## config.mk

```make
export PLATFORM = ihp-sg13g2
export DESIGN_NAME = xdebounce_in_flat
export DESIGN_NICKNAME = d
export VERILOG_FILES = /design/src/rtl/xdebounce_in_if.sv /design/src/rtl/xdebounce_in.sv /design/src/flat_wrapper.sv
export SDC_FILE = /design/constraint.sdc
export NUM_CORES = 1
export LEC_CHECK = 0
export ABC_AREA = 1
export ABC_CLOCK_PERIOD_IN_PS = 4100
export BUFFER_PORTS_ARGS = -buffer_cell sg13g2_buf_1
export CORE_MARGIN = 20
export CORE_UTILIZATION = 40
export CTS_CLUSTER_SIZE = 8
export DETAILED_ROUTE_END_ITERATION = 7
export PLACE_DENSITY = 0.57
export SYNTH_ARGS = -nofsm -noshare
export SYNTH_HDL_FRONTEND = slang
export SYNTH_SLANG_ARGS = --single-unit
```

## constraint.sdc

```tcl
create_clock -name clk -period 4.1 [get_ports clk]
set_clock_uncertainty 0.05 [all_clocks]
set_input_delay 0.41 -clock clk [delete_from_list [all_inputs] [get_ports clk]]
set_output_delay 0.41 -clock clk [all_outputs]
set_load 0.01 [all_outputs]
```

## src/rtl/xdebounce_in_if.sv

```systemverilog
// Register bus between the address decoder and the debounced input block.
// The decoder drives select/write/address/data; the block returns combinational read data.
interface xdebounce_in_if #(
    parameter int DATA_W = 32
);
    logic              sel;
    logic              we;
    logic [1:0]        addr;
    logic [DATA_W-1:0] data_in;
    logic [DATA_W-1:0] data_out;

    modport master (output sel, we, addr, data_in, input data_out);
    modport slave  (input sel, we, addr, data_in, output data_out);
endinterface

```

## src/rtl/xdebounce_in.sv

```systemverilog
// N-channel debounced input peripheral: per-channel synchroniser, debounce counter,
// sticky W1C rise/fall flags, and a 4-register read/write map on the data bus.
module xdebounce_ch #(
    parameter int CNT_W = 16
) (
    input  logic             clk,
    input  logic             rst,
    input  logic             pin,
    input  logic [CNT_W-1:0] period,
    input  logic             clr_rise,
    input  logic             clr_fall,
    output logic             stable,
    output logic             rise,
    output logic             fall
);
    logic             sync1, sync2;
    logic [CNT_W-1:0] cnt;
    logic             accept;

    // Compared against the live period, so a lowered period can accept immediately.
    assign accept = (sync2 != stable) && (cnt >= period);

    always_ff @(posedge clk or posedge rst) begin
        if (rst) begin
            sync1  <= 1'b0;
            sync2  <= 1'b0;
            stable <= 1'b0;
            cnt    <= '0;
            rise   <= 1'b0;
            fall   <= 1'b0;
        end else begin
            sync1 <= pin;
            sync2 <= sync1;
            if (sync2 == stable) begin
                cnt <= '0;
            end else if (accept) begin
                stable <= sync2;
                cnt    <= '0;
            end else begin
                cnt <= cnt + 1'b1;
            end
            // A new edge beats a same-cycle clear.
            rise <= (accept &  sync2) | (rise & ~clr_rise);
            fall <= (accept & ~sync2) | (fall & ~clr_fall);
        end
    end
endmodule

module xdebounce_in #(
    parameter int N_CH       = 4,
    parameter int DATA_W     = 32,
    parameter int CNT_W      = 16,
    parameter int DB_DEFAULT = 50000
) (
    input  logic            clk,
    input  logic            rst,
    input  logic [N_CH-1:0] pin_in,
    xdebounce_in_if.slave   bus,
    output logic            irq
);
    localparam logic [1:0] A_STATE = 2'd0;
    localparam logic [1:0] A_RISE  = 2'd1;
    localparam logic [1:0] A_FALL  = 2'd2;
    localparam logic [1:0] A_CFG   = 2'd3;

    logic [CNT_W-1:0]  cfg;
    logic [N_CH-1:0]   stable, rise, fall;
    logic [N_CH-1:0]   clr_rise, clr_fall;
    logic              wr;
    logic [DATA_W-1:0] rdata;
    logic              unused_data;

    assign wr          = bus.sel & bus.we;
    assign clr_rise    = (wr && bus.addr == A_RISE) ? bus.data_in[N_CH-1:0] : '0;
    assign clr_fall    = (wr && bus.addr == A_FALL) ? bus.data_in[N_CH-1:0] : '0;
    assign unused_data = ^bus.data_in;

    always_ff @(posedge clk or posedge rst) begin
        if (rst)
            cfg <= CNT_W'(DB_DEFAULT);
        else if (wr && bus.addr == A_CFG)
            cfg <= bus.data_in[CNT_W-1:0];
    end

    for (genvar g = 0; g < N_CH; g++) begin : g_ch
        xdebounce_ch #(.CNT_W(CNT_W)) u_ch (
            .clk      (clk),
            .rst      (rst),
            .pin      (pin_in[g]),
            .period   (cfg),
            .clr_rise (clr_rise[g]),
            .clr_fall (clr_fall[g]),
            .stable   (stable[g]),
            .rise     (rise[g]),
            .fall     (fall[g])
        );
    end

    assign irq = |{rise, fall};

    always_comb begin
        rdata = '0;
        if (bus.sel) begin
            case (bus.addr)
                A_STATE: rdata[N_CH-1:0]  = stable;
                A_RISE:  rdata[N_CH-1:0]  = rise;
                A_FALL:  rdata[N_CH-1:0]  = fall;
                default: rdata[CNT_W-1:0] = cfg;
            endcase
        end
    end

    assign bus.data_out = rdata;
endmodule

```

## src/flat_wrapper.sv

```systemverilog
// flat-port wrapper written by rule: the top's interface ports become plain ports
module xdebounce_in_flat 
#(
    parameter int N_CH       = 4,
    parameter int DATA_W     = 32,
    parameter int CNT_W      = 16,
    parameter int DB_DEFAULT = 50000
)
  (clk, rst, pin_in, irq, bus_sel, bus_we, bus_addr, bus_data_in, bus_data_out);
  xdebounce_in_if #(.DATA_W(DATA_W)) bus_i ();
  input  logic clk;
  input  logic rst;
  input  logic [N_CH-1:0] pin_in;
  output logic irq;
  input wire logic [$bits(bus_i.sel)-1:0] bus_sel;
  input wire logic [$bits(bus_i.we)-1:0] bus_we;
  input wire logic [$bits(bus_i.addr)-1:0] bus_addr;
  input wire logic [$bits(bus_i.data_in)-1:0] bus_data_in;
  output wire logic [$bits(bus_i.data_out)-1:0] bus_data_out;
  assign bus_i.sel = bus_sel;
  assign bus_i.we = bus_we;
  assign bus_i.addr = bus_addr;
  assign bus_i.data_in = bus_data_in;
  assign bus_data_out = bus_i.data_out;
  xdebounce_in #(.N_CH(N_CH), .DATA_W(DATA_W), .CNT_W(CNT_W), .DB_DEFAULT(DB_DEFAULT)) u_core (.clk(clk), .rst(rst), .pin_in(pin_in), .bus(bus_i), .irq(irq));
endmodule
```

==> impl_metrics.ini, run 1 <==
[finish]
nets = 834
final_util = 0.459
nFillCells = 1521
diodes = 0
stdcell_count = 802
syn_to_final_growth_pct = 11.5
mostFrequentLayoutCell = nand2_1
drive_above_1_share = 0.0474
most-common-layout-cells = 138 x nand2_1, 109 x nor2_1, 100 x inv_1, 100 x dfrbpq_1, 74 x buf_1

[clocking]
postCtsSetupBuffers = 0
clk_path_buf_depth = 2
htree_num_levels = 4
clock-sinks = 100
cts_tree = done
insertion_delay_ns = 0.31
cts_root_buf = buf_8
ctsHoldBuffers = 0
clk_pin_slew_ns = 0.03
cts.repair.resized = 0
cts_buffers = 17

[critical_path]
r2r_cells = 8
reg2reg_to = u_core.g_ch[2].u_ch.cnt[13]$_DFF_PP0_
worstReg2RegStart = u_core.g_ch[2].u_ch.cnt[0]$_DFF_PP0_
critical_path_class = flop to flop
critPathLaunchType = flop
cp_data_required_time_ns = 4.23
worst-path-max-fanout = 5
endpoint_kind = flop
r2r_slack_ns = 2.11
worst_ep_arrival_time_ns = 2.12

[worst_hold_path]
hold_path_depth = 1
hold_end = u_core.g_ch[2].u_ch.sync1$_DFF_PP0_
min_from = pin_in[2]
hp-class = primary input to flop

[synth]
synth_area_leader_cell = dfrbpq_1
ys_ff_latch = 100
synth_top_area_frac = 0.483
syn_area_um2 = 10100
syn_inst = 724
syn_area_per_cell_um2 = 14.0
netlist_top_cells_area = dfrbpq_1 48%, nand2_1 9.9%, nor2_1 7.8%
ys_types = 27
seq_area_frac_synth = 0.483
yosys_warnings = 1

[routing]
metal3_length_um = 8330
ant_nets = 0
drt_iter0_markers = 198
routedWlPerCell_um = 23.7
dr_total_vias = 4595
dr.pass1.iters = 4
wirelength_um = 19000
viasPerCell = 5.73
wl_metal2_um = 10500
drc = 0
metal4WireLength_um = 166

[sta]
tns_ns = 0
finalCritPeriodShare = 0.485
drv_slew = 0
setup_viol = 0
period_minus_slack_ns = 1.99
drv_fanout = 1
worst_slack_ns = 2.11
rsz0062_at_grt = false
worst_slew_pin_slew_ns = 0.333
slew_headroom = 0.867
fmax_mhz = 503
hold_viol = 0

[global_routing]
grt_pass1_vias = 4743
antenna_found_initial = 0
grt_max_degree = 17
gr-usage-all-layers = 0.0658
grt_overflow = 0
grt_pass1_wl_um = 30100

[floorplan]
ios = 75
die-area_um2 = 39700
die_width_um = 199
num_rows = 41
tap_cells = 0
dieHeight_um = 199
core_area_um2 = 24600
initial_utilization = 0.412

[placement]
preCtsSetupSlack_ns = 2.10
dp_cells = 773
io_buffer_count = 42
gp_congestion = 0.508
dpl.hpwl_um = 15000

[power_and_ir_drop]
power_mw = 2.56
peakVddDrop_mv = 3.88
cellPowerDensity_nw_per_um2 = 227
p_leak_nw = 872

[job]
maxCapViolCount = 0

[run_status]
failed_checks = max-fanout violations
status = finished, violations left
[worst max-delay path, stage by stage, from the launching register on]
cell and delay (ns):
dfrbpq_1 0.21, nand2_1 0.13, nor3_2 0.18, nand4_1 0.33, nor3_2 0.20, nand3_1 0.34, nor3_1 0.23, xnor2_1 0.14
nor2_1 0.06
[synth_stat cells (all sizes together)]
master / count
inv: 89
nor3: 12
nand3b: 3
nor2b: 37
a22oi: 21
a221oi: 8
buf: 40
nand4: 5
tielo: 1
nor2: 117
a21oi: 20
xnor2: 41
o21ai: 47
and2: 2
nor4: 10
or2: 4
nand2: 143
nand3: 20
nand2b: 4
dfrbpq: 100
[worst max path at each step]
stage / from / to / slack (ns) / cells after the start
2_1_floorplan: rst / u_core.cfg[0]$_DFFE_PP0P_ / 1.71 / 1
3_3_place_gp: u_core.g_ch[2].u_ch.cnt[1]$_DFF_PP0_ / u_core.g_ch[2].u_ch.cnt[13]$_DFF_PP0_ / 2.14 / 8
3_5_place_dp: u_core.g_ch[2].u_ch.cnt[0]$_DFF_PP0_ / u_core.g_ch[2].u_ch.cnt[13]$_DFF_PP0_ / 2.10 / 8
4_1_cts: u_core.g_ch[2].u_ch.cnt[0]$_DFF_PP0_ / u_core.g_ch[2].u_ch.cnt[13]$_DFF_PP0_ / 2.06 / 8
5_1_grt: u_core.g_ch[2].u_ch.cnt[0]$_DFF_PP0_ / u_core.g_ch[2].u_ch.cnt[13]$_DFF_PP0_ / 1.91 / 8
6_report: u_core.g_ch[2].u_ch.cnt[0]$_DFF_PP0_ / u_core.g_ch[2].u_ch.cnt[13]$_DFF_PP0_ / 2.11 / 8
[kinds of logic (layout without fill, tap and decap cells)]
group	after synthesis	count (layout)	synth area share
and+or+nand+nor	357	357	0.286
buffers and inverters	129	192	0.0773
DFF	100	100	0.483
AOI/OAI and AO/OA	96	96	0.0939
xor gates and xnor gates	41	41	0.0587
other	1	16	0.000716
[metrics by stage]
| step | area [um2] | hold slack [ns] |
|---|---|---|
| detailed placement | 10500 | 0.134 |
| global placement | 10500 | 0.134 |
| floorplan | 10200 | 0.134 |
| global route | 11300 | 0.107 |
| CTS | 11300 | 0.120 |
| finish | 11300 | 0.133 |
[registers in the layout (all words and copies together), names as in the netlist]
register,cells
u_core.cfg,16
u_core.g_ch.u_ch.cnt,64
u_core.g_ch.u_ch.fall,4
u_core.g_ch.u_ch.rise,4
u_core.g_ch.u_ch.stable,4
u_core.g_ch.u_ch.sync1,4
u_core.g_ch.u_ch.sync2,4
[routing by layer]
layer | part of all wire | vias to the layer above | track usage
Metal5 | 0 | - | 0
Metal2 | 0.55 | 2049 | 0.164
Metal4 | 0.0087 | 0 | 0
Metal1 | - | 2497 | -
Metal3 | 0.44 | 49 | 0.106
[where the power goes]
| part | switching [mW] | internal, mW |
|---|---|---|
| Sequential | 0.0492 | 1.40 |
| Combinational | 0.148 | 0.0781 |
| Clock | 0.300 | 0.593 |
[layout make-up]
cell class	instances	area [um2]	area share
Tie cell	16	116	0.0103
Inverter	89	486	0.0430
Clock inverter	12	65.3	0.00578
Multi-Input combinational cell	494	4450	0.394
Clock buffer	17	749	0.0663
Timing Repair Buffer	74	537	0.0475
Sequential cell	100	4900	0.433
Power figures use the tool's default switching activity.
==> inputs of run 2 (changes only) <==
--- a/config.mk
+++ b/config.mk
@@ -6,13 +6,13 @@
 export NUM_CORES = 1
 export LEC_CHECK = 0
 export ABC_AREA = 1
-export ABC_CLOCK_PERIOD_IN_PS = 4100
+export ABC_CLOCK_PERIOD_IN_PS = 1700
 export BUFFER_PORTS_ARGS = -buffer_cell sg13g2_buf_1
 export CORE_MARGIN = 20
 export CORE_UTILIZATION = 40
 export CTS_CLUSTER_SIZE = 8
 export DETAILED_ROUTE_END_ITERATION = 7
-export PLACE_DENSITY = 0.57
+export PLACE_DENSITY = 0.6
 export SYNTH_ARGS = -nofsm -noshare
 export SYNTH_HDL_FRONTEND = slang
 export SYNTH_SLANG_ARGS = --single-unit
==> constraint.sdc (replaced) <==
create_clock -name clk -period 1.7 [get_ports clk]
set_clock_uncertainty 0.05 [all_clocks]
set_input_delay 0.17 -clock clk [delete_from_list [all_inputs] [get_ports clk]]
set_output_delay 0.17 -clock clk [all_outputs]
set_load 0.01 [all_outputs]
==> impl_metrics.ini, run 2 (synthesis gave the netlist of run 1 again) <==
[floorplan]
die_width_um = 199
tap_cells = 0
dieHeight_um = 199
initial_utilization = 0.412
core_area_um2 = 24600
die-area_um2 = 39700
num_rows = 41
ios = 75

[power_and_ir_drop]
cellPowerDensity_nw_per_um2 = 513
peakVddDrop_mv = 7.11
p_leak_nw = 830

[finish]
multi_input_area_um2 = 4500
nFillCells = 1480
seq_area_um2 = 4910
most-common-layout-cells = 126 x nand2_1, 107 x nor2_1, 105 x buf_1, 96 x inv_1, 92 x dfrbpq_1
syn_to_final_growth_pct = 20.9
largest-register = u_core.g_ch.u_ch.cnt
largestRegisters = u_core.g_ch.u_ch.cnt: 64 flops, u_core.cfg: 16 flops
diodes = 0
final_util = 0.498
largest_reg_flops = 64
drive_above_1_share = 0.0983
nets = 907
mostFrequentLayoutCell = nand2_1

[routing]
drt_iter0_markers = 201
metal4WireLength_um = 479
wl_metal2_um = 11100
dr.pass1.iters = 4
viasPerCell = 5.60
routedWlPerCell_um = 22.9
dr_total_vias = 4904
wirelength_um = 20000
ant_nets = 0
drc = 0
metal3_length_um = 8400

[sta]
drv_slew = 0
worst_slew_pin_slew_ns = 0.282
worst_slack_ns = 0.105
setup_viol = 0
hold_ws_ns = 0.0792
drv_fanout = 1
fmax_mhz = 627
rsz0062_at_grt = true
hold_viol = 0
finalCritPeriodShare = 0.938
tns_ns = 0
slew_headroom = 0.887
period_minus_slack_ns = 1.59

[critical_path]
worst-path-max-fanout = 4
crit_top_cell = nor3_2
critical_path_class = flop to flop
cpMaxStageDelayCell = dfrbpq_1
cp_data_required_time_ns = 1.83
critPathLaunchType = flop
crit_chain = nand2_1 -> nor3_2 -> nand4_1 -> buf_2 -> nor3_2 -> nand3_1 -> buf_4 -> nor3_1 -> xnor2_1 -> nor2_1
endpoint_kind = flop
slowest_delay_ns = 0.22
crit_family = simple AND/OR/NAND/NOR gates
worst_ep_arrival_time_ns = 1.72
cp.buffers_inverters = 2

[placement]
io_buffer_count = 42
dpl.hpwl_um = 15400
gp_congestion = 0.501
preCtsSetupSlack_ns = 0.0340

[clocking]
clock-sinks = 100
cts_buffers = 17
cts_root_buf = buf_8
clk_path_buf_depth = 2
htree_num_levels = 4
insertion_delay_ns = 0.31
clk_pin_slew_ns = 0.03
cts_tree = done

[global_routing]
grt_pass1_wl_um = 31100
grt_max_degree = 17
grt_overflow = 0
antenna_found_initial = 0
grt_pass1_vias = 4953
gr-usage-all-layers = 0.0687

[worst_hold_path]
hp-class = primary input to asynchronous set/reset pin

[run_status]
status = finished, violations left
failed_checks = max-fanout violations

[job]
maxCapViolCount = 0
[run 2: cell count changes in the layout (fill, tap and decap cells not counted), moves of 10 or more]
cell	delta
nand2_2	+12
dlygate4sd3_1	+20
buf_2	+10
nand2_1	-12
buf_1	+31
[run 2: timing repair]
action	CTS	global route
gates resized for setup	0	38
setup endpoints to repair	0	49
setup buffers	0	17
hold buffers	20	0
hold endpoints to repair	20	0
[run 2: final cells by class]
class | count | area share
tie cells | 16 | 0.00947
clock inverters | 12 | 0.00533
flip-flops and latches | 100 | 0.401
clock buffers | 17 | 0.0611
inverters | 89 | 0.0403
multi-input cells | 494 | 0.367
repair buffers | 147 | 0.116
[run 2: where the power goes]
part / switching (mW) / internal [mW]
logic: 0.384 / 0.269
registers: 0.115 / 3.37
clock network: 0.712 / 1.43
[run 2: final timing paths]
kind                                                       from                                    end  slack [ns]  cells past startpoint
max                        u_core.g_ch[2].u_ch.cnt[1]$_DFF_PP0_  u_core.g_ch[2].u_ch.cnt[13]$_DFF_PP0_        0.11                     10
min                                                         rst  u_core.g_ch[0].u_ch.cnt[10]$_DFF_PP0_        0.08                      2
max reg2reg                u_core.g_ch[2].u_ch.cnt[1]$_DFF_PP0_  u_core.g_ch[2].u_ch.cnt[13]$_DFF_PP0_        0.11                     10
min reg2reg                 u_core.g_ch[3].u_ch.sync1$_DFF_PP0_    u_core.g_ch[3].u_ch.sync2$_DFF_PP0_        0.14                      0
max in group asynchronous                                   rst             u_core.cfg[10]$_DFFE_PP0P_        0.98                      4
min in group clk            u_core.g_ch[3].u_ch.sync1$_DFF_PP0_    u_core.g_ch[3].u_ch.sync2$_DFF_PP0_        0.14                      0
[run 2: worst reg2reg max path: stages, from the launching register on]
cell      delay (ns)
dfrbpq_1        0.22
nand2_1         0.14
nor3_2          0.16
nand4_1         0.14
buf_2           0.11
nor3_2          0.09
nand3_1         0.12
buf_4           0.11
nor3_1          0.15
xnor2_1         0.13
nor2_1          0.05
[run 2: per-stage QoR]
stage | instance area, um2 | instances | power, mW
finish | 12300 | 875 | 6.28
global route | 12300 | 875 | 6.52
CTS | 12000 | 858 | 6.29
detailed placement | 10800 | 809 | 4.10
global placement | 10800 | 809 | 4.09
floorplan | 10300 | 739 | 3.88
[run 2: routing by layer]
metal | global-route usage | vias to the layer above | part of all wire
Metal5 | 0 | - | 0
Metal2 | 0.177 | 2166 | 0.56
Metal3 | 0.106 | 91 | 0.42
Metal1 | - | 2647 | -
Metal4 | 0 | 0 | 0.024
==> inputs of run 3 (changes only) <==
--- a/config.mk
+++ b/config.mk
@@ -13,6 +13,7 @@
 export CTS_CLUSTER_SIZE = 8
 export DETAILED_ROUTE_END_ITERATION = 7
 export PLACE_DENSITY = 0.6
+export SLEW_MARGIN = 10
 export SYNTH_ARGS = -nofsm -noshare
 export SYNTH_HDL_FRONTEND = slang
 export SYNTH_SLANG_ARGS = --single-unit
==> constraint.sdc (replaced) <==
create_clock -name clk -period 1.7 [get_ports clk]
set_clock_uncertainty 0.05 [all_clocks]
set_input_delay 0.17 -clock clk [delete_from_list [all_inputs] [get_ports clk]]
set_output_delay 0.17 -clock clk [all_outputs]
set_load 0.02 [all_outputs]
==> impl_metrics.ini, run 3 (synthesis gave the netlist of run 1 again) <==
[floorplan]
ios = 75
num_rows = 41
core_area_um2 = 24600
die_width_um = 199
die-area_um2 = 39700
initial_utilization = 0.412
tap_cells = 0
dieHeight_um = 199

[critical_path]
critPathLaunchType = flop
endpoint_kind = flop
cp_data_required_time_ns = 1.84
worst-path-max-fanout = 3
worst_ep_arrival_time_ns = 1.69
critical_path_class = flop to flop

[routing]
routedWlPerCell_um = 22.3
dr_total_vias = 4959
drc = 0
viasPerCell = 5.60
dr.pass1.iters = 4
drt_iter0_markers = 206
ant_nets = 0
wirelength_um = 19800

[clocking]
cts_root_buf = buf_8
insertion_delay_ns = 0.31
cts_tree = done
htree_num_levels = 4
clock-sinks = 100
clk_pin_slew_ns = 0.03
clk_path_buf_depth = 2
cts_buffers = 17

[placement]
dp_cells = 808
gp_congestion = 0.501
io_buffer_count = 42
dpl.hpwl_um = 15400
place_area_um2 = 10800

[power_and_ir_drop]
switching_share = 0.197
peakVddDrop_mv = 8.11
p_switching_mw = 1.24
pwr-share-clk = 0.341
p_leak_nw = 825
internal-power_mw = 5.07
combinationalPowerShare = 0.107
cellPowerDensity_nw_per_um2 = 511
seq_power_share = 0.552

[global_routing]
grt_use_metal4 = 0
grt_pass1_vias = 4978
grtUsagemetal2 = 0.171
gr-usage-all-layers = 0.0673
grt_overflow = 0
busiest_layer = Metal2
grt_pass1_wl_um = 30900
antenna_found_initial = 0
grtUsagemetal3 = 0.105
grt_max_degree = 17

[finish]
largest-register = u_core.g_ch.u_ch.cnt
largest_reg_flops = 64
diodes = 0
stdcell_count = 886
largestRegisters = u_core.g_ch.u_ch.cnt: 64 flops, u_core.cfg: 16 flops
nets = 918
final_area_um2 = 12400
mostFrequentLayoutCell = nand2_1
drive_above_1_share = 0.108
nFillCells = 1467
syn_to_final_growth_pct = 21.9
most-common-layout-cells = 121 x nand2_1, 117 x buf_1, 105 x nor2_1, 95 x inv_1, 90 x dfrbpq_1

[job]
maxCapViolCount = 0

[sta]
finalCritPeriodShare = 0.911
drv_fanout = 1
slew_headroom = 0.908
period_minus_slack_ns = 1.55
hold_viol = 0
worst_slew_pin_slew_ns = 0.232
rsz0062_at_grt = true
fmax_mhz = 646
setup_viol = 0
drv_slew = 0
tns_ns = 0

[worst_hold_path]
hp-class = primary input to asynchronous set/reset pin

[run_status]
failed_checks = max-fanout violations
status = finished, violations left
==> run 3: worst max-delay path, cell delays in order, from the launching register on <==
cell	delay, ns
dfrbpq_1	0.19
nand2_2	0.07
nor2_2	0.08
nand2_2	0.07
nor2_2	0.08
nand3_1	0.15
nor2_2	0.11
nand2_2	0.07
nor2b_2	0.09
nand4_1	0.16
buf_1	0.11
buf_1	0.07
and2_1	0.07
nor2b_1	0.06
==> run 3: area by class of cell <==
class	count	area (um2)	area share
inverters	89	495	0.0401
clock buffers	17	749	0.0606
flip-flops and latches	100	4920	0.398
multi-input cells	494	4530	0.367
tie cells	16	116	0.00939
clock inverters	12	65.3	0.00528
repair buffers	158	1480	0.120
==> run 3: repair_timing <==
action                                 CTS  global route
resized for setup                        0            46
setup buffers                            0            29
hold buffers                            20             0
setup endpoints to repair                0            50
endpoints found under the hold margin   20             0
==> run 3: worst paths after layout <==
check,slack [ns],end,cells past startpoint,from
max in group asynchronous,1.02,u_core.g_ch[2].u_ch.stable$_DFFE_PP0P_,4,rst
worst max register to register,0.15,u_core.g_ch[0].u_ch.cnt[12]$_DFF_PP0_,13,u_core.g_ch[0].u_ch.cnt[0]$_DFF_PP0_
worst max-delay path,0.15,u_core.g_ch[0].u_ch.cnt[12]$_DFF_PP0_,13,u_core.g_ch[0].u_ch.cnt[0]$_DFF_PP0_
worst min register to register,0.14,u_core.g_ch[0].u_ch.sync2$_DFF_PP0_,0,u_core.g_ch[0].u_ch.sync1$_DFF_PP0_
min in group clk,0.14,u_core.g_ch[0].u_ch.sync2$_DFF_PP0_,0,u_core.g_ch[0].u_ch.sync1$_DFF_PP0_
worst min-delay path,0.08,u_core.g_ch[3].u_ch.cnt[14]$_DFF_PP0_,2,rst
==> run 3: power groups by stage <==
stage | Sequential [mW] | Clock (mW) | Combinational [mW]
after CTS | 3.48 | 2.19 | 0.646
after global routing | 3.50 | 2.29 | 0.756
after floorplan | 3.44 | 0 | 0.457
after global placement | 3.50 | 0 | 0.603
after detailed placement | 3.51 | 0 | 0.614
final | 3.49 | 2.16 | 0.674
==> run 3: per-stage QoR <==
stage | hold slack [ns] | power (mW) | utilization | setup WS, ns
2_1_floorplan | 0.134 | 3.90 | - | 0.218
3_3_place_gp | 0.135 | 4.11 | 0.440 | 0.0602
3_5_place_dp | 0.136 | 4.12 | 0.440 | 0.0494
4_1_cts | 0.0751 | 6.32 | 0.487 | 0.00704
5_1_grt | 0.0829 | 6.55 | 0.502 | -0.0665
6_report | 0.0761 | 6.32 | 0.502 | 0.152
==> run 3: per-layer routing <==
layer   vias to the layer above  wire [um]
Metal5                        -          0
Metal4                        0        619
Metal3                      107       8350
Metal2                     2193      10800
Metal1                     2659          -
